Note: the PDK is modified. The flow below ran on ASAP7 with modified .lib files, in which the cells' delays, pin capacitances and power were randomly rescaled. The results are therefore not those of the original ASAP7. The other PDK files (.lef, .gds, wire RC) are unchanged.

==> src/rtl/add_sub_pkg.sv <==
`default_nettype none
// ============================================================================
// Module  : add_sub_pkg
// Brief   : Shared constants, FSM state type and width check for the serial
//           add/sub controller.
// Revision: 1.0 - initial release
// ============================================================================
package add_sub_pkg;

   localparam int SLICE_W = 4;

   typedef enum logic [1:0] {
      IDLE = 2'd0,
      RUN  = 2'd1,
      DONE = 2'd2
   } state_t;

   // Operand width must split evenly into slices and give at least two of them
   function automatic bit width_ok(input int w);
      return ((w % SLICE_W) == 0) && (w >= 2 * SLICE_W);
   endfunction

endpackage
`default_nettype wire

==> src/rtl/full_adder.sv <==
`default_nettype none
// ============================================================================
// Module  : full_adder
// Brief   : Single-bit full adder cell.
// Revision: 1.0 - initial release
// ============================================================================
module full_adder (
   input  logic a,
   input  logic b,
   input  logic cin,
   output logic s,
   output logic cout
);

   assign s    = a ^ b ^ cin;
   assign cout = (a & b) | (cin & (a ^ b));

endmodule
`default_nettype wire

==> src/rtl/nibble_add_sub.sv <==
`default_nettype none
// ============================================================================
// Module  : nibble_add_sub
// Brief   : 4-bit ripple add/sub slice with an explicit carry-in so slices
//           can be chained through an external carry register.
// Revision: 1.0 - initial release
// ============================================================================
module nibble_add_sub
   import add_sub_pkg::*;
(
   input  logic [SLICE_W-1:0] a,
   input  logic [SLICE_W-1:0] b,
   input  logic               sub,
   input  logic               cin,
   output logic [SLICE_W-1:0] sum,
   output logic               cout,
   output logic               c3
);

   logic [SLICE_W-1:0] w_b_eff;
   logic [SLICE_W:0]   w_c;

   assign w_b_eff = b ^ {SLICE_W{sub}};
   assign w_c[0]  = cin;

   for (genvar gi = 0; gi < SLICE_W; gi++) begin : g_fa
      full_adder u_fa (
         .a    (a[gi]),
         .b    (w_b_eff[gi]),
         .cin  (w_c[gi]),
         .s    (sum[gi]),
         .cout (w_c[gi+1])
      );
   end

   assign cout = w_c[SLICE_W];
   assign c3   = w_c[SLICE_W-1];

endmodule
`default_nettype wire

==> src/rtl/serial_add_sub_ctrl.sv <==
`default_nettype none
// ============================================================================
// Module  : serial_add_sub_ctrl
// Brief   : WIDTH-bit add/sub done LS nibble first over WIDTH/4 cycles on one
//           shared 4-bit slice, with valid/ready handshakes on both sides.
// Revision: 1.0 - initial release
// ============================================================================
module serial_add_sub_ctrl
   import add_sub_pkg::*;
#(
   parameter int WIDTH = 16
) (
   input  logic             clk,
   input  logic             rst,
   input  logic             in_valid,
   output logic             in_ready,
   input  logic [WIDTH-1:0] a,
   input  logic [WIDTH-1:0] b,
   input  logic             sub,
   output logic             out_valid,
   input  logic             out_ready,
   output logic [WIDTH-1:0] result,
   output logic             carry,
   output logic             overflow,
   output logic             busy
);

   localparam int c_num_slices = WIDTH / SLICE_W;
   localparam int c_idx_w      = $clog2(c_num_slices);
   localparam logic [c_idx_w-1:0] c_last_idx = c_idx_w'(c_num_slices - 1);

   if (!width_ok(WIDTH)) begin : g_width_chk
      $error("serial_add_sub_ctrl: WIDTH must be a multiple of 4 and >= 8");
   end

   state_t             r_state;
   state_t             w_state_next;
   logic [c_idx_w-1:0] r_idx;
   logic               r_c;
   logic [WIDTH-1:0]   r_a;
   logic [WIDTH-1:0]   r_b;
   logic               r_sub;
   logic [WIDTH-1:0]   r_result;
   logic               r_carry;
   logic               r_overflow;

   logic [c_idx_w+1:0] w_base;
   logic [SLICE_W-1:0] w_a_sl;
   logic [SLICE_W-1:0] w_b_sl;
   logic [SLICE_W-1:0] w_sum;
   logic               w_cout;
   logic               w_c3;
   logic               w_last;

   // Slice base bit offset is idx * 4
   assign w_base = {r_idx, 2'b00};
   assign w_a_sl = r_a[w_base +: SLICE_W];
   assign w_b_sl = r_b[w_base +: SLICE_W];
   assign w_last = (r_idx == c_last_idx);

   nibble_add_sub u_slice (
      .a    (w_a_sl),
      .b    (w_b_sl),
      .sub  (r_sub),
      .cin  (r_c),
      .sum  (w_sum),
      .cout (w_cout),
      .c3   (w_c3)
   );

   always_ff @(posedge clk) begin
      if (rst) begin
         r_state <= IDLE;
      end else begin
         r_state <= w_state_next;
      end
   end

   always_comb begin
      w_state_next = r_state;
      case (r_state)
         IDLE:    if (in_valid)  w_state_next = RUN;
         RUN:     if (w_last)    w_state_next = DONE;
         DONE:    if (out_ready) w_state_next = IDLE;
         default:                w_state_next = IDLE;
      endcase
   end

   always_ff @(posedge clk) begin
      if (rst) begin
         r_idx      <= '0;
         r_c        <= 1'b0;
         r_a        <= '0;
         r_b        <= '0;
         r_sub      <= 1'b0;
         r_result   <= '0;
         r_carry    <= 1'b0;
         r_overflow <= 1'b0;
      end else begin
         case (r_state)
            IDLE: begin
               if (in_valid) begin
                  r_a   <= a;
                  r_b   <= b;
                  r_sub <= sub;
                  r_c   <= sub;
                  r_idx <= '0;
               end
            end
            RUN: begin
               r_result[w_base +: SLICE_W] <= w_sum;
               r_c <= w_cout;
               if (w_last) begin
                  r_idx      <= '0;
                  r_carry    <= w_cout;
                  r_overflow <= w_c3 ^ w_cout;
               end else begin
                  r_idx <= r_idx + c_idx_w'(1);
               end
            end
            default: ;
         endcase
      end
   end

   assign in_ready  = (r_state == IDLE);
   assign out_valid = (r_state == DONE);
   assign busy      = (r_state != IDLE);
   assign result    = r_result;
   assign carry     = r_carry;
   assign overflow  = r_overflow;

endmodule
`default_nettype wire

==> config.mk <==
export PLATFORM = asap7
export DESIGN_NAME = serial_add_sub_ctrl
export DESIGN_NICKNAME = d
export VERILOG_FILES = /design/src/rtl/add_sub_pkg.sv /design/src/rtl/full_adder.sv /design/src/rtl/nibble_add_sub.sv /design/src/rtl/serial_add_sub_ctrl.sv
export SDC_FILE = /design/constraint.sdc
export NUM_CORES = 1
export LEC_CHECK = 0
export BC_NLDM_LIB_FILES = /design/modified/asap7sc7p5t_AO_RVT_FF_nldm_211120.lib /design/modified/asap7sc7p5t_INVBUF_RVT_FF_nldm_220122.lib /design/modified/asap7sc7p5t_OA_RVT_FF_nldm_211120.lib /design/modified/asap7sc7p5t_SIMPLE_RVT_FF_nldm_211120.lib /design/modified/asap7sc7p5t_SEQ_RVT_FF_nldm_220123.lib
export BUFFER_PORTS_ARGS = -buffer_cell BUFx2_ASAP7_75t_R
export CAP_MARGIN = 20
export CORE_UTILIZATION = 50
export CORNER = BC
export CTS_BUF_LIST = BUFx16f_ASAP7_75t_R
export DETAILED_ROUTE_END_ITERATION = 7
export PLACE_DENSITY_LB_ADDON = 0.25
export SYNTH_ARGS = -nofsm -noshare
export SYNTH_HDL_FRONTEND = slang
export SYNTH_SLANG_ARGS = --single-unit
==> constraint.sdc <==
# times in ps, capacitances in fF
create_clock -name clk -period 270 [get_ports clk]
set_input_delay 27 -clock clk [delete_from_list [all_inputs] [get_ports clk]]
set_output_delay 27 -clock clk [all_outputs]
set_load 1 [all_outputs]
==> asap7_excerpts/config.mk <==
# Some lines of asap7/config.mk
# A value set with ?= is a default, which the design's own settings replace.
export DONT_USE_CELLS          = *x1p*_ASAP7* *xp*_ASAP7*
export DONT_USE_CELLS          += SDF* ICG*
export IO_PLACER_H             ?= M4
export IO_PLACER_V             ?= M5
export PLACE_DENSITY ?= 0.60
export MIN_ROUTING_LAYER       ?= M2
export MIN_CLK_ROUTING_LAYER   ?= M4
export MAX_ROUTING_LAYER       ?= M7
==> asap7_excerpts/tech.lef <==
# Some lines of asap7/lef/asap7_tech_1x_201209.lef
LAYER M1
  TYPE ROUTING ;
  DIRECTION VERTICAL ;
  PITCH 0.036 ;
  WIDTH 0.018 ;
END M1
LAYER M2
  TYPE ROUTING ;
  DIRECTION HORIZONTAL ;
  WIDTH 0.018 ;
  PITCH 0.045 0.036 ;
END M2
LAYER M3
  TYPE ROUTING ;
  DIRECTION VERTICAL ;
  PITCH 0.036 ;
  WIDTH 0.018 ;
END M3
LAYER M4
  TYPE ROUTING ;
  DIRECTION HORIZONTAL ;
  PITCH 0.048 ;
  WIDTH 0.024 ;
END M4
LAYER M5
  TYPE ROUTING ;
  DIRECTION VERTICAL ;
  PITCH 0.048 ;
  WIDTH 0.024 ;
END M5
LAYER M6
  TYPE ROUTING ;
  DIRECTION HORIZONTAL ;
  PITCH 0.064 ;
  WIDTH 0.032 ;
END M6
LAYER M7
  TYPE ROUTING ;
  DIRECTION VERTICAL ;
  PITCH 0.064 ;
  WIDTH 0.032 ;
  TYPE ROUTING ;
  DIRECTION VERTICAL ;
END M7
# Some lines of asap7/lef/asap7sc7p5t_28_R_1x_220121a.lef
SITE asap7sc7p5t
  CLASS CORE ;
  SIZE 0.054 BY 0.270 ;
END asap7sc7p5t
==> asap7_excerpts/setRC.tcl <==
# Some lines of asap7/setRC.tcl
# Resistance in kohm and capacitance in fF, per um of wire. Final timing uses extracted values instead.
set_layer_rc -layer M2 -resistance 4.62311E-02 -capacitance 1.84542E-01
set_layer_rc -layer M3 -resistance 3.63251E-02 -capacitance 1.53955E-01
set_layer_rc -layer M4 -resistance 2.03083E-02 -capacitance 1.89434E-01
set_layer_rc -layer M5 -resistance 1.93005E-02 -capacitance 1.71593E-01
set_layer_rc -layer M6 -resistance 1.18619E-02 -capacitance 1.76146E-01
set_layer_rc -layer M7 -resistance 1.25311E-02 -capacitance 1.47030E-01
set_wire_rc -signal -resistance 3.23151E-02 -capacitance 1.73323E-01
set_wire_rc -clock -resistance 5.13971E-02 -capacitance 1.44549E-01
==> asap7_excerpts/modified/cells.lib <==
/* modified .lib: these are not the original PDK's values */
/* An excerpt, not the whole library; the values are the modified ones that the flow read. Cells:
   for some kinds of gate, the type with the most instances after synthesis. It also covers part of
   the worst setup path after synthesis. Some of that path's arcs have their delay table, with only
   the index points near the path's slews and loads. Where several tables fit an arc's edges, the
   slowest sets its delay; tables that set no delay on this path are left out. The other tables are
   samples, cut to their first index points. All files have the units and conditions of the first.
   Everything else is left out. */
/* /design/modified/asap7sc7p5t_AO_RVT_FF_nldm_211120.lib (modified) */
library (asap7sc7p5t_AO_RVT_FF_nldm_211120) {
  delay_model : table_lookup;
  capacitive_load_unit (1,ff);
  leakage_power_unit : "1pW";
  time_unit : "1ps";
  voltage_unit : "1V";
  nom_voltage : 0.77;
  lu_table_template (delay_template_7x7_x1) {
    variable_1 : input_net_transition;
    variable_2 : total_output_net_capacitance;
  }
  cell (AO21x1_ASAP7_75t_R) {
    area : 0.08748;
    leakage_power () {
      value : 100.879;
    }
    pin (Y) {
      direction : output;
      function : "(A1 * A2) + (B)";
      timing () {
        related_pin : "B";
        timing_sense : positive_unate;
        timing_type : combinational;
        when : "(!A1 * A2)";
        cell_fall (delay_template_7x7_x1) {
          index_1 ("5, 10");
          index_2 ("0.72, 1.44");
          values ( \
            "9.1414, 10.473", \
            "9.82143, 11.1541" \
          );
        }
      }
    }
    pin (A1) {
      direction : input;
      capacitance : 0.868011;
      rise_capacitance : 0.868011;
      fall_capacitance : 0.856236;
    }
    pin (A2) {
      direction : input;
      capacitance : 0.887842;
      rise_capacitance : 0.887842;
      fall_capacitance : 0.887601;
    }
    pin (B) {
      direction : input;
      capacitance : 0.888248;
      rise_capacitance : 0.877545;
      fall_capacitance : 0.888248;
    }
  }
}
/* /design/modified/asap7sc7p5t_INVBUF_RVT_FF_nldm_220122.lib (modified) */
library (asap7sc7p5t_INVBUF_RVT_FF_nldm_211120) {
  lu_table_template (delay_template_7x7_x1) {
    variable_1 : input_net_transition;
    variable_2 : total_output_net_capacitance;
  }
  cell (BUFx2_ASAP7_75t_R) {
    area : 0.0729;
    leakage_power () {
      value : 107.853;
    }
    pin (Y) {
      direction : output;
      function : "A";
    }
    pin (A) {
      direction : input;
      capacitance : 0.761695;
      rise_capacitance : 0.761695;
      fall_capacitance : 0.761252;
    }
  }
  cell (BUFx6f_ASAP7_75t_R) {
    area : 0.1458;
    pin (Y) {
      direction : output;
      function : "A";
      timing () {
        related_pin : "A";
        timing_sense : positive_unate;
        timing_type : combinational;
        cell_fall (delay_template_7x7_x1) {
          index_1 ("10, 20");
          index_2 ("5.76, 11.52, 23.04");
          values ( \
            "12.1371, 14.3735, 18.3037", \
            "14.6486, 16.844, 20.772" \
          );
        }
      }
    }
    pin (A) {
      direction : input;
      capacitance : 1.75977;
      rise_capacitance : 1.75977;
      fall_capacitance : 1.7551;
    }
  }
  cell (INVx1_ASAP7_75t_R) {
    area : 0.04374;
    leakage_power () {
      value : 52.5121;
    }
    pin (Y) {
      direction : output;
      function : "!A";
      timing () {
        related_pin : "A";
        timing_sense : negative_unate;
        timing_type : combinational;
        cell_rise (delay_template_7x7_x1) {
          index_1 ("10, 20, 40");
          index_2 ("1.44, 2.88");
          values ( \
            "5.70207, 8.18233", \
            "7.51049, 10.4483", \
            "10.001, 13.9365" \
          );
        }
      }
    }
    pin (A) {
      direction : input;
      capacitance : 0.991388;
      rise_capacitance : 0.991333;
      fall_capacitance : 0.991388;
    }
  }
}
/* /design/modified/asap7sc7p5t_OA_RVT_FF_nldm_211120.lib (modified) */
library (asap7sc7p5t_OA_RVT_FF_nldm_211120) {
  lu_table_template (delay_template_7x7_x1) {
    variable_1 : input_net_transition;
    variable_2 : total_output_net_capacitance;
  }
  power_lut_template (power_template_7x7_x1) {
    variable_1 : input_transition_time;
    variable_2 : total_output_net_capacitance;
  }
  cell (OA211x2_ASAP7_75t_R) {
    area : 0.11664;
    leakage_power () {
      value : 115.364;
    }
    pin (Y) {
      direction : output;
      function : "(A1 * B * C) + (A2 * B * C)";
      timing () {
        related_pin : "A2";
        timing_sense : positive_unate;
        timing_type : combinational;
        cell_fall (delay_template_7x7_x1) {
          index_1 ("10, 20, 40");
          index_2 ("1.44, 2.88, 5.76");
          values ( \
            "19.0816, 21.3383, 25.0252", \
            "21.5595, 23.8165, 27.463", \
            "26.1264, 28.3649, 32.0303" \
          );
        }
      }
      internal_power () {
        related_pin : "C";
        when : "(!A1 * A2 * B)";
        rise_power (power_template_7x7_x1) {
          index_1 ("5, 10, 20");
          index_2 ("1.44, 2.88");
          values ( \
            "0.239452, 0.245712", \
            "0.237232, 0.24328", \
            "0.234476, 0.239585" \
          );
        }
      }
    }
    pin (A1) {
      direction : input;
      capacitance : 0.687281;
      rise_capacitance : 0.681532;
      fall_capacitance : 0.687281;
    }
    pin (A2) {
      direction : input;
      capacitance : 0.724432;
      rise_capacitance : 0.723985;
      fall_capacitance : 0.724432;
    }
    pin (B) {
      direction : input;
      capacitance : 0.555012;
      rise_capacitance : 0.555012;
      fall_capacitance : 0.54647;
    }
    pin (C) {
      direction : input;
      capacitance : 0.568021;
      rise_capacitance : 0.568021;
      fall_capacitance : 0.55771;
    }
  }
}
/* /design/modified/asap7sc7p5t_SIMPLE_RVT_FF_nldm_211120.lib (modified) */
library (asap7sc7p5t_SIMPLE_RVT_FF_nldm_250407) {
  lu_table_template (delay_template_7x7) {
    variable_1 : input_net_transition;
    variable_2 : total_output_net_capacitance;
  }
  power_lut_template (power_template_7x7) {
    variable_1 : input_transition_time;
    variable_2 : total_output_net_capacitance;
  }
  cell (AND2x2_ASAP7_75t_R) {
    area : 0.08748;
    cell_leakage_power : 110.581;
    leakage_power () {
      value : 110.581;
    }
    pin (Y) {
      direction : output;
      function : "(A * B)";
      timing () {
        related_pin : "A";
        timing_sense : positive_unate;
        timing_type : combinational;
        cell_rise (delay_template_7x7) {
          index_1 ("5, 10");
          index_2 ("1.44, 2.88, 5.76");
          values ( \
            "9.52887, 11.1605, 13.9751", \
            "10.1649, 11.795, 14.6058" \
          );
        }
      }
    }
    pin (A) {
      direction : input;
      capacitance : 0.605114;
      rise_capacitance : 0.605114;
      fall_capacitance : 0.593033;
    }
    pin (B) {
      direction : input;
      capacitance : 0.617402;
      rise_capacitance : 0.616469;
      fall_capacitance : 0.617402;
    }
  }
  cell (FAx1_ASAP7_75t_R) {
    area : 0.20412;
    cell_leakage_power : 184.696;
    leakage_power () {
      value : 184.696;
    }
    pin (CON) {
      direction : output;
      function : "(!A * !B) + (!A * !CI) + (!B * !CI)";
      timing () {
        related_pin : "CI";
        timing_sense : negative_unate;
        timing_type : combinational;
        when : "(A * !B)";
        cell_fall (delay_template_7x7) {
          index_1 ("5, 10, 20, 40");
          index_2 ("0.72, 1.44, 2.88, 5.76");
          values ( \
            "10.0002, 12.7668, 18.1807, 28.8793", \
            "11.3191, 14.1073, 19.5468, 30.2678", \
            "13.9641, 16.8404, 22.2947, 33.0516", \
            "17.5237, 21.3152, 27.7262, 38.657" \
          );
        }
      }
    }
    pin (SN) {
      direction : output;
      function : "(A * B * !CI) + (A * !B * CI) + (!A * B * CI) + (!A * !B * !CI)";
    }
    pin (A) {
      direction : input;
      capacitance : 3.06492;
      rise_capacitance : 3.06492;
      fall_capacitance : 3.0621;
    }
    pin (B) {
      direction : input;
      capacitance : 3.36297;
      rise_capacitance : 3.35807;
      fall_capacitance : 3.36297;
    }
    pin (CI) {
      direction : input;
      capacitance : 2.47694;
      rise_capacitance : 2.47356;
      fall_capacitance : 2.47694;
    }
  }
  cell (NAND2x1_ASAP7_75t_R) {
    area : 0.08748;
    cell_leakage_power : 59.1485;
    leakage_power () {
      value : 59.1485;
    }
    pin (Y) {
      direction : output;
      function : "(!A) + (!B)";
      timing () {
        related_pin : "A";
        timing_sense : negative_unate;
        timing_type : combinational;
        cell_rise (delay_template_7x7) {
          index_1 ("5, 10");
          index_2 ("0.72, 1.44, 2.88");
          values ( \
            "5.66111, 7.12276, 9.96399", \
            "6.85761, 8.32799, 11.1886" \
          );
        }
      }
      internal_power () {
        related_pin : "B";
        rise_power (power_template_7x7) {
          index_1 ("5, 10");
          index_2 ("0.72, 1.44");
          values ( \
            "0.292661, 0.319973", \
            "0.266924, 0.29062" \
          );
        }
      }
    }
    pin (A) {
      direction : input;
      capacitance : 1.59689;
      rise_capacitance : 1.59689;
      fall_capacitance : 1.54706;
    }
    pin (B) {
      direction : input;
      capacitance : 1.59921;
      rise_capacitance : 1.59683;
      fall_capacitance : 1.59921;
    }
  }
  cell (NOR2x1_ASAP7_75t_R) {
    area : 0.08748;
    cell_leakage_power : 73.3966;
    leakage_power () {
      value : 73.3966;
    }
    pin (Y) {
      direction : output;
      function : "(!A * !B)";
      timing () {
        related_pin : "A";
        timing_sense : negative_unate;
        timing_type : combinational;
        cell_rise (delay_template_7x7) {
          index_1 ("5, 10");
          index_2 ("0.72, 1.44, 2.88");
          values ( \
            "3.98137, 5.08985, 7.25789", \
            "4.69651, 5.84037, 8.01925" \
          );
        }
      }
    }
    pin (A) {
      direction : input;
      capacitance : 1.34001;
      rise_capacitance : 1.29488;
      fall_capacitance : 1.34001;
    }
    pin (B) {
      direction : input;
      capacitance : 1.35815;
      rise_capacitance : 1.35815;
      fall_capacitance : 1.35574;
    }
  }
  cell (OR4x1_ASAP7_75t_R) {
    area : 0.10206;
    cell_leakage_power : 50.5347;
    leakage_power () {
      value : 50.5347;
    }
    pin (Y) {
      direction : output;
      function : "(A) + (B) + (C) + (D)";
      timing () {
        related_pin : "A";
        timing_sense : positive_unate;
        timing_type : combinational;
        cell_rise (delay_template_7x7) {
          index_1 ("5, 10, 20");
          index_2 ("0.72, 1.44, 2.88");
          values ( \
            "7.35044, 8.86811, 11.7144", \
            "8.40069, 9.92019, 12.7748", \
            "9.84843, 11.3982, 14.2771" \
          );
        }
      }
    }
    pin (A) {
      direction : input;
      capacitance : 0.689777;
      rise_capacitance : 0.689777;
      fall_capacitance : 0.688149;
    }
    pin (B) {
      direction : input;
      capacitance : 0.644327;
      rise_capacitance : 0.632251;
      fall_capacitance : 0.644327;
    }
    pin (C) {
      direction : input;
      capacitance : 0.642951;
      rise_capacitance : 0.629649;
      fall_capacitance : 0.642951;
    }
    pin (D) {
      direction : input;
      capacitance : 0.661965;
      rise_capacitance : 0.647504;
      fall_capacitance : 0.661965;
    }
  }
  cell (XNOR2x1_ASAP7_75t_R) {
    area : 0.17496;
    cell_leakage_power : 148.941;
    leakage_power () {
      value : 148.941;
    }
    pin (Y) {
      direction : output;
      function : "(A * B) + (!A * !B)";
    }
    pin (A) {
      direction : input;
      capacitance : 1.69803;
      rise_capacitance : 1.65295;
      fall_capacitance : 1.69803;
    }
    pin (B) {
      direction : input;
      capacitance : 1.71623;
      rise_capacitance : 1.7018;
      fall_capacitance : 1.71623;
    }
  }
  cell (XOR2x2_ASAP7_75t_R) {
    area : 0.16038;
    pin (Y) {
      direction : output;
      function : "(A * !B) + (!A * B)";
      timing () {
        related_pin : "B";
        timing_sense : non_unate;
        timing_type : combinational;
        cell_rise (delay_template_7x7) {
          index_1 ("5, 10");
          index_2 ("1.44, 2.88");
          values ( \
            "21.8558, 24.2645", \
            "23.3607, 25.7764" \
          );
        }
      }
    }
    pin (A) {
      direction : input;
      capacitance : 1.00578;
      rise_capacitance : 0.927906;
      fall_capacitance : 1.00578;
    }
    pin (B) {
      direction : input;
      capacitance : 1.09256;
      rise_capacitance : 1.09256;
      fall_capacitance : 1.08595;
    }
  }
}
/* /design/modified/asap7sc7p5t_SEQ_RVT_FF_nldm_220123.lib (modified) */
library (asap7sc7p5t_SEQ_RVT_FF_nldm_220123) {
  lu_table_template (delay_template_7x7) {
    variable_1 : input_net_transition;
    variable_2 : total_output_net_capacitance;
  }
  power_lut_template (passive_power_template_7x1) {
    variable_1 : input_transition_time;
  }
  cell (DFFHQNx1_ASAP7_75t_R) {
    area : 0.2916;
    leakage_power () {
      value : 123.572;
    }
    pin (QN) {
      direction : output;
      function : "IQN";
      timing () {
        related_pin : "CLK";
        timing_sense : non_unate;
        timing_type : rising_edge;
        cell_fall (delay_template_7x7) {
          index_1 ("5, 10");
          index_2 ("1.44, 2.88, 5.76");
          values ( \
            "20.0418, 23.2767, 28.2383", \
            "20.8976, 24.1332, 29.0942" \
          );
        }
      }
    }
    pin (CLK) {
      direction : input;
      capacitance : 0.610752;
      rise_capacitance : 0.605415;
      fall_capacitance : 0.610752;
      internal_power () {
        when : "(!D * !QN)";
        fall_power (passive_power_template_7x1) {
          index_1 ("5, 10");
          values ( \
            "0.861327, 0.854374" \
          );
        }
      }
    }
    pin (D) {
      direction : input;
      capacitance : 0.726979;
      rise_capacitance : 0.726979;
      fall_capacitance : 0.72453;
    }
    ff (IQN,IQNN) {
      clocked_on : "CLK";
      next_state : "!D";
    }
  }
}
(results with the modified .lib)
== Cells and area after synthesis, for the excerpt's cell types ==
Cells by type
  OA211x2: number 61, total area 7.115 um2
  DFFHQNx1: number 56, total area 16.330 um2
  NAND2x1: number 48, total area 4.199 um2
  INVx1: number 44, total area 1.925 um2
  AO21x1: number 28, total area 2.449 um2
  BUFx2: number 13, total area 0.948 um2
  NOR2x1: number 6, total area 0.525 um2
  BUFx6f: number 5, total area 0.729 um2
  FAx1: number 4, total area 0.816 um2
  XNOR2x1: number 3, total area 0.525 um2
  OR4x1: number 3, total area 0.306 um2
  AND2x2: number 3, total area 0.262 um2
  XOR2x2: number 1, total area 0.160 um2
  other types (15): number 26, total area 2.726 um2
  all cells: number 301, total area 39.016 um2

== Cell delays on the worst setup path before layout ==
No wires, ideal clock.
Launch
  path kind: flip-flop to flip-flop
  clock arrival at the launching flip-flop: 0.0 ps
Arc by arc
  DFFHQNx1: timing arc CLK->QN, transitions rise->fall, slew at the input 0.0 ps, load capacitance 1.76 fF, arc delay 19.9 ps
  BUFx6f: timing arc A->Y, transitions fall->fall, slew at the input 10.6 ps, load capacitance 14.43 fF, arc delay 15.5 ps
  BUFx4f: timing arc A->Y, transitions fall->fall, slew at the input 12.7 ps, load capacitance 11.03 fF, arc delay 17.0 ps
  OA211x2: timing arc A2->Y, transitions fall->fall, slew at the input 13.8 ps, load capacitance 0.89 fF, arc delay 19.2 ps
  AO21x1: timing arc B->Y, transitions fall->fall, slew at the input 8.0 ps, load capacitance 1.09 fF, arc delay 10.2 ps
  XOR2x2: timing arc B->Y, transitions fall->rise, slew at the input 5.7 ps, load capacitance 2.47 fF, arc delay 23.8 ps
  FAx1: timing arc CI->CON, transitions rise->fall, slew at the input 11.3 ps, load capacitance 2.48 fF, arc delay 18.4 ps
  FAx1: timing arc CI->CON, transitions fall->rise, slew at the input 30.4 ps, load capacitance 0.99 fF, arc delay 20.2 ps
  INVx1: timing arc A->Y, transitions rise->fall, slew at the input 29.3 ps, load capacitance 3.06 fF, arc delay 11.0 ps
  FAx1: timing arc A->CON, transitions fall->rise, slew at the input 13.8 ps, load capacitance 2.08 fF, arc delay 21.4 ps
  INVx1: timing arc A->Y, transitions rise->fall, slew at the input 36.1 ps, load capacitance 3.06 fF, arc delay 11.9 ps
  FAx1: timing arc A->CON, transitions fall->rise, slew at the input 14.9 ps, load capacitance 4.22 fF, arc delay 31.7 ps
  FAx1: timing arc CON->SN, transitions rise->fall, slew at the input 57.3 ps, load capacitance 2.54 fF, arc delay 23.2 ps
  INVx1: timing arc A->Y, transitions fall->rise, slew at the input 39.0 ps, load capacitance 2.04 fF, arc delay 11.5 ps
  OA211x2: timing arc A1->Y, transitions rise->rise, slew at the input 14.1 ps, load capacitance 0.73 fF, arc delay 16.6 ps
End of the path
  arrival: 271.4 ps
  required time: 261.6 ps
  setup slack: -9.9 ps

(results with the modified .lib)
==> results.md <==
| Item | Reported | Unit |
|:---|:---|:---|
| Unrepaired setup endpoints after global routing | false | - |
| Die span in x | 10.8 | µm |
| Worst path depth | 14 | - |
| Signed area change from the synthesized netlist to the final layout | 17.8 | % |
| Hold crit path type | primary input to flip-flop | - |
| Initial cell density of the core | 0.513 | - |
| Count of mapped cells out of synthesis | 301 | - |
| Wire length on M3 | 301 | µm |
| Total cell area at the placement stage | 44.1 | µm² |
| Reg2reg end | result[7] | - |
| Most common cell in the netlist | OA211x2 | - |
| FF+latch count, synth | 56 | - |
| Fin. Hold Viols | 0 | - |
| Gate family responsible for the most delay along the worst path | adder cells | - |
| Post-synthesis net count | 342 | - |
| First-pass GRT wire length | 1140 | µm |
| Power share of the clock group | 0.344 | - |
| Final count of pins violating max slew | 0 | - |
| Detailed-route wire length per cell | 1.57 | µm |
| # Post-CTS Setup Buffers | 0 | - |
| Number of iterations in the first detailed-routing pass | 4 | - |
| Longest Clk Path Bufs | 2 | - |
| Synth top area share | 0.419 | - |
| Total length of routed M4 wires | 54 | µm |
| Pin count of the biggest net entering global routing | 52 | - |
| Switching power total | 0.276 | mW |
| Residual overflow from global routing | 0 | - |
| Critical Path Slowest Stage Cell | FAx1 | - |
| Max-Slew Margin vs Limit | 0.453 | - |
| Diode insertion count for antenna repair | 0 | - |
| Proportion of synthesized flip-flops having asynchronous set or reset | 0 | - |
| Count of warnings emitted by yosys | 1 | - |
| Finished Core Util | 0.604 | - |
| WP data required | 292 | ps |
| Hold buffers post-CTS | 0 | - |
| Initial drt markers | 65 | - |
| Worst setup SP type | flip-flop | - |
| Logic pwr share | 0.224 | - |
| Netlist Area Pre-Place | 39.0 | µm² |
| Most instantiated cells after synthesis | OA211x2, DFFHQNx1, NAND2x1 | - |
| CTS resizes | 0 | - |
| Routability cong. | 0.528 | - |
| Tightest Pin Transition | 175 | ps |
| Setup crit end kind | flip-flop | - |
| Synth area leader | DFFHQNx1 | - |
| Last element of the critical path | result[7] | - |
| Post-Route WL | 656 | µm |
| FF-to-FF setup slack | 12 | ps |
| Detailed-routing wirelength on M2 | 273 | µm |
| Post-Layout Inst Area | 46.0 | µm² |
| DRT antenna net count | 0 | - |
| Maximum level of the CTS H-tree | 2 | - |
| Final setup skew | 3.07 | ps |
| Number of global-route vias before repair | 2609 | - |
| Root cell of the clock tree | BUFx16f | - |
| Area of the core | 76.0 | µm² |
| Startpoint-to-endpoint class of the critical path | flip-flop to flip-flop | - |
| Max-capacitance violation count | 0 | - |
| Placed insts | 410 | - |
| CTS tree | built | - |
| Number of buffers inserted during clock tree synthesis | 5 | - |
| Post-Layout Cell Count | 418 | - |
| Net switching share of the total power | 0.281 | - |
| Distinct cell type count of the synthesized netlist | 28 | - |
| DR vias/cell | 6.32 | - |
| Internal power | 0.708 | mW |
| Number of cell instances on the worst register-to-register path | 14 | - |
| Largest driver fanout on the critical path | 13 | - |
| Final cycle utilization of the critical path | 0.955 | - |
| Leakage power figure | 30.1 | nW |
| Die ar. | 117 | µm² |
| Floorplan row count | 32 | - |
| Skew-Pair Late Insertion Delay | 29 | ps |
| Leading cell types by total area after synthesis | DFFHQNx1, OA211x2, NAND2x1, AO21x1, INVx1 | - |
| Highest clock rate | 3880 | MHz |
| Total I/O pin count | 58 | - |
| Sequential fraction of the synthesis area | 0.419 | - |
| Nets@finish | 394 | - |
| Power, Total | 0.984 | mW |
| DP HPWL | 492 | µm |
| Sequential cell fraction of total power | 0.431 | - |
| Clock slew at the register clock pins of the worst setup and hold paths | 10 | ps |
| Vias | 2642 | - |
| Worst path buffer plus inverter count | 7 | - |
| Total routing resource utilization after global routing | 0.0717 | - |
| Cell occurring most often along the worst timing path | FAx1 | - |
| Cell-by-cell trace of the critical path | BUFx3 -> BUFx6f -> INVx4 -> AO21x1 -> OA21x2 -> FAx1 -> FAx1 -> INVx1 -> FAx1 -> INVx1 -> FAx1 -> BUFx3 -> INVx1 -> OA211x2 | - |
| Critical Path Start | r_idx[1] | - |
| Power per unit of standard cell area | 21400 | nW/µm² |
| Critical Path Max Stage Delay | 35 | ps |
| Most used flip-flop cell after synthesis | DFFHQNx1 | - |
| Data arrival at the endpoint of the critical path | 280 | ps |
| Proportion of layout cells with a drive suffix above 1 | 0.441 | - |
| Number of sinks driven by the clock tree | 56 | - |
| Top metal layer carrying routed signals | M5 | - |
| Outcome | complete, no violations | - |
| Clock period minus worst slack | 258 | ps |
| Remaining DRCs | 0 | - |
| Mean instance size in the synthesized netlist | 0.130 | µm² |
| Input/output buffers | 57 | - |
| Vertical die dimension | 10.8 | µm |
| Final setup violation count | 0 | - |
| Worst voltage drop across the vdd grid | 6.62 | mV |
| Crit Reg-Reg Startpoint | r_idx[1] | - |
==> kinds of logic (layout without fill, tap and decap cells) <==
kind of cell	Yosys count	count (layout)	share of synthesized area
buffers and inverters	70	123	0.110
AOI/OAI and AO/OA	99	99	0.274
xor gates and xnor gates	5	5	0.0217
adders and majority gates	4	4	0.0209
DFF	56	56	0.419
and+or+nand+nor	67	67	0.155
==> sequential cells by signal, indices dropped and copies added, names as in the netlist <==
signal    cells
r_b          16
r_c           1
carry         1
overflow      1
r_idx         2
result       16
r_state       2
r_a          16
r_sub         1
==> worst min-delay path by stage <==
| stage | from | endpoint | depth (start not counted) |
|---|---|---|---|
| floorplan | rst | r_state[1] | 1 |
| global placement | result[0] | result[0] | 2 |
| detailed placement | result[0] | result[0] | 2 |
| CTS | rst | r_state[1] | 2 |
| global route | rst | r_state[1] | 2 |
| finish | rst | r_state[1] | 2 |
==> area by class of cell <==
type	count	area, µm²
clock buffer	5	1.60
clock inverter	3	0.248
fill	436	30.1
inverter	46	2.07
multi-input combinational	175	18.4
sequential	56	16.3
tap	64	1.87
timing repair buffer	69	5.44
==> worst register-to-register path, stage delays in order (launching register included) <==
cell and delay, ps:
DFFHQNx2 31, BUFx3 17, BUFx6f 16, INVx4 5, AO21x1 8, OA21x2 15
FAx1 20, FAx1 20, INVx1 11, FAx1 22, INVx1 12, FAx1 35
BUFx3 15, INVx1 7, OA211x2 16
==> power groups by stage <==
stage | logic, mW | registers [mW] | clock network, mW
after floorplan | 0.181 | 0.432 | 0
after global placement | 0.219 | 0.434 | 0
after detailed placement | 0.221 | 0.434 | 0
after CTS | 0.222 | 0.425 | 0.342
after global routing | 0.230 | 0.425 | 0.352
final | 0.221 | 0.424 | 0.339
==> routing by layer <==
metal	global-route usage	vias up
M7	0	-
M6	0	0
M5	0.0271	0
M4	0.0264	29
M3	0.136	132
M2	0.163	1383
M1	-	1098
==> stage by stage <==
step,hold WS [ps],TNS (ps),worst slack [ps]
2_1_floorplan,24.2,-27.7,-5.87
3_3_place_gp,33.5,0,11.8
3_5_place_dp,33.6,0,7.92
4_1_cts,9.76,0,7.40
5_1_grt,9.65,0,1.70
6_report,10.1,0,12.1
==> cells in the final DEF (no fill, tap or decap), drive strengths merged <==
cell	netlist	layout
AOI211	1	1
OR4	3	3
OA21	7	7
AND4	1	1
NAND2	49	49
OAI21	1	1
NOR2	6	6
OR2	1	1
DFFHQN	56	56
BUF	24	74
AND3	1	1
OR3	2	2
XNOR2	4	4
AO21	28	28
XOR2	1	1
OA211	61	61
FA	4	4
INV	46	49
AOI21	1	1
AND2	4	4
No activity file was read; power rests on OpenSTA's default activity.
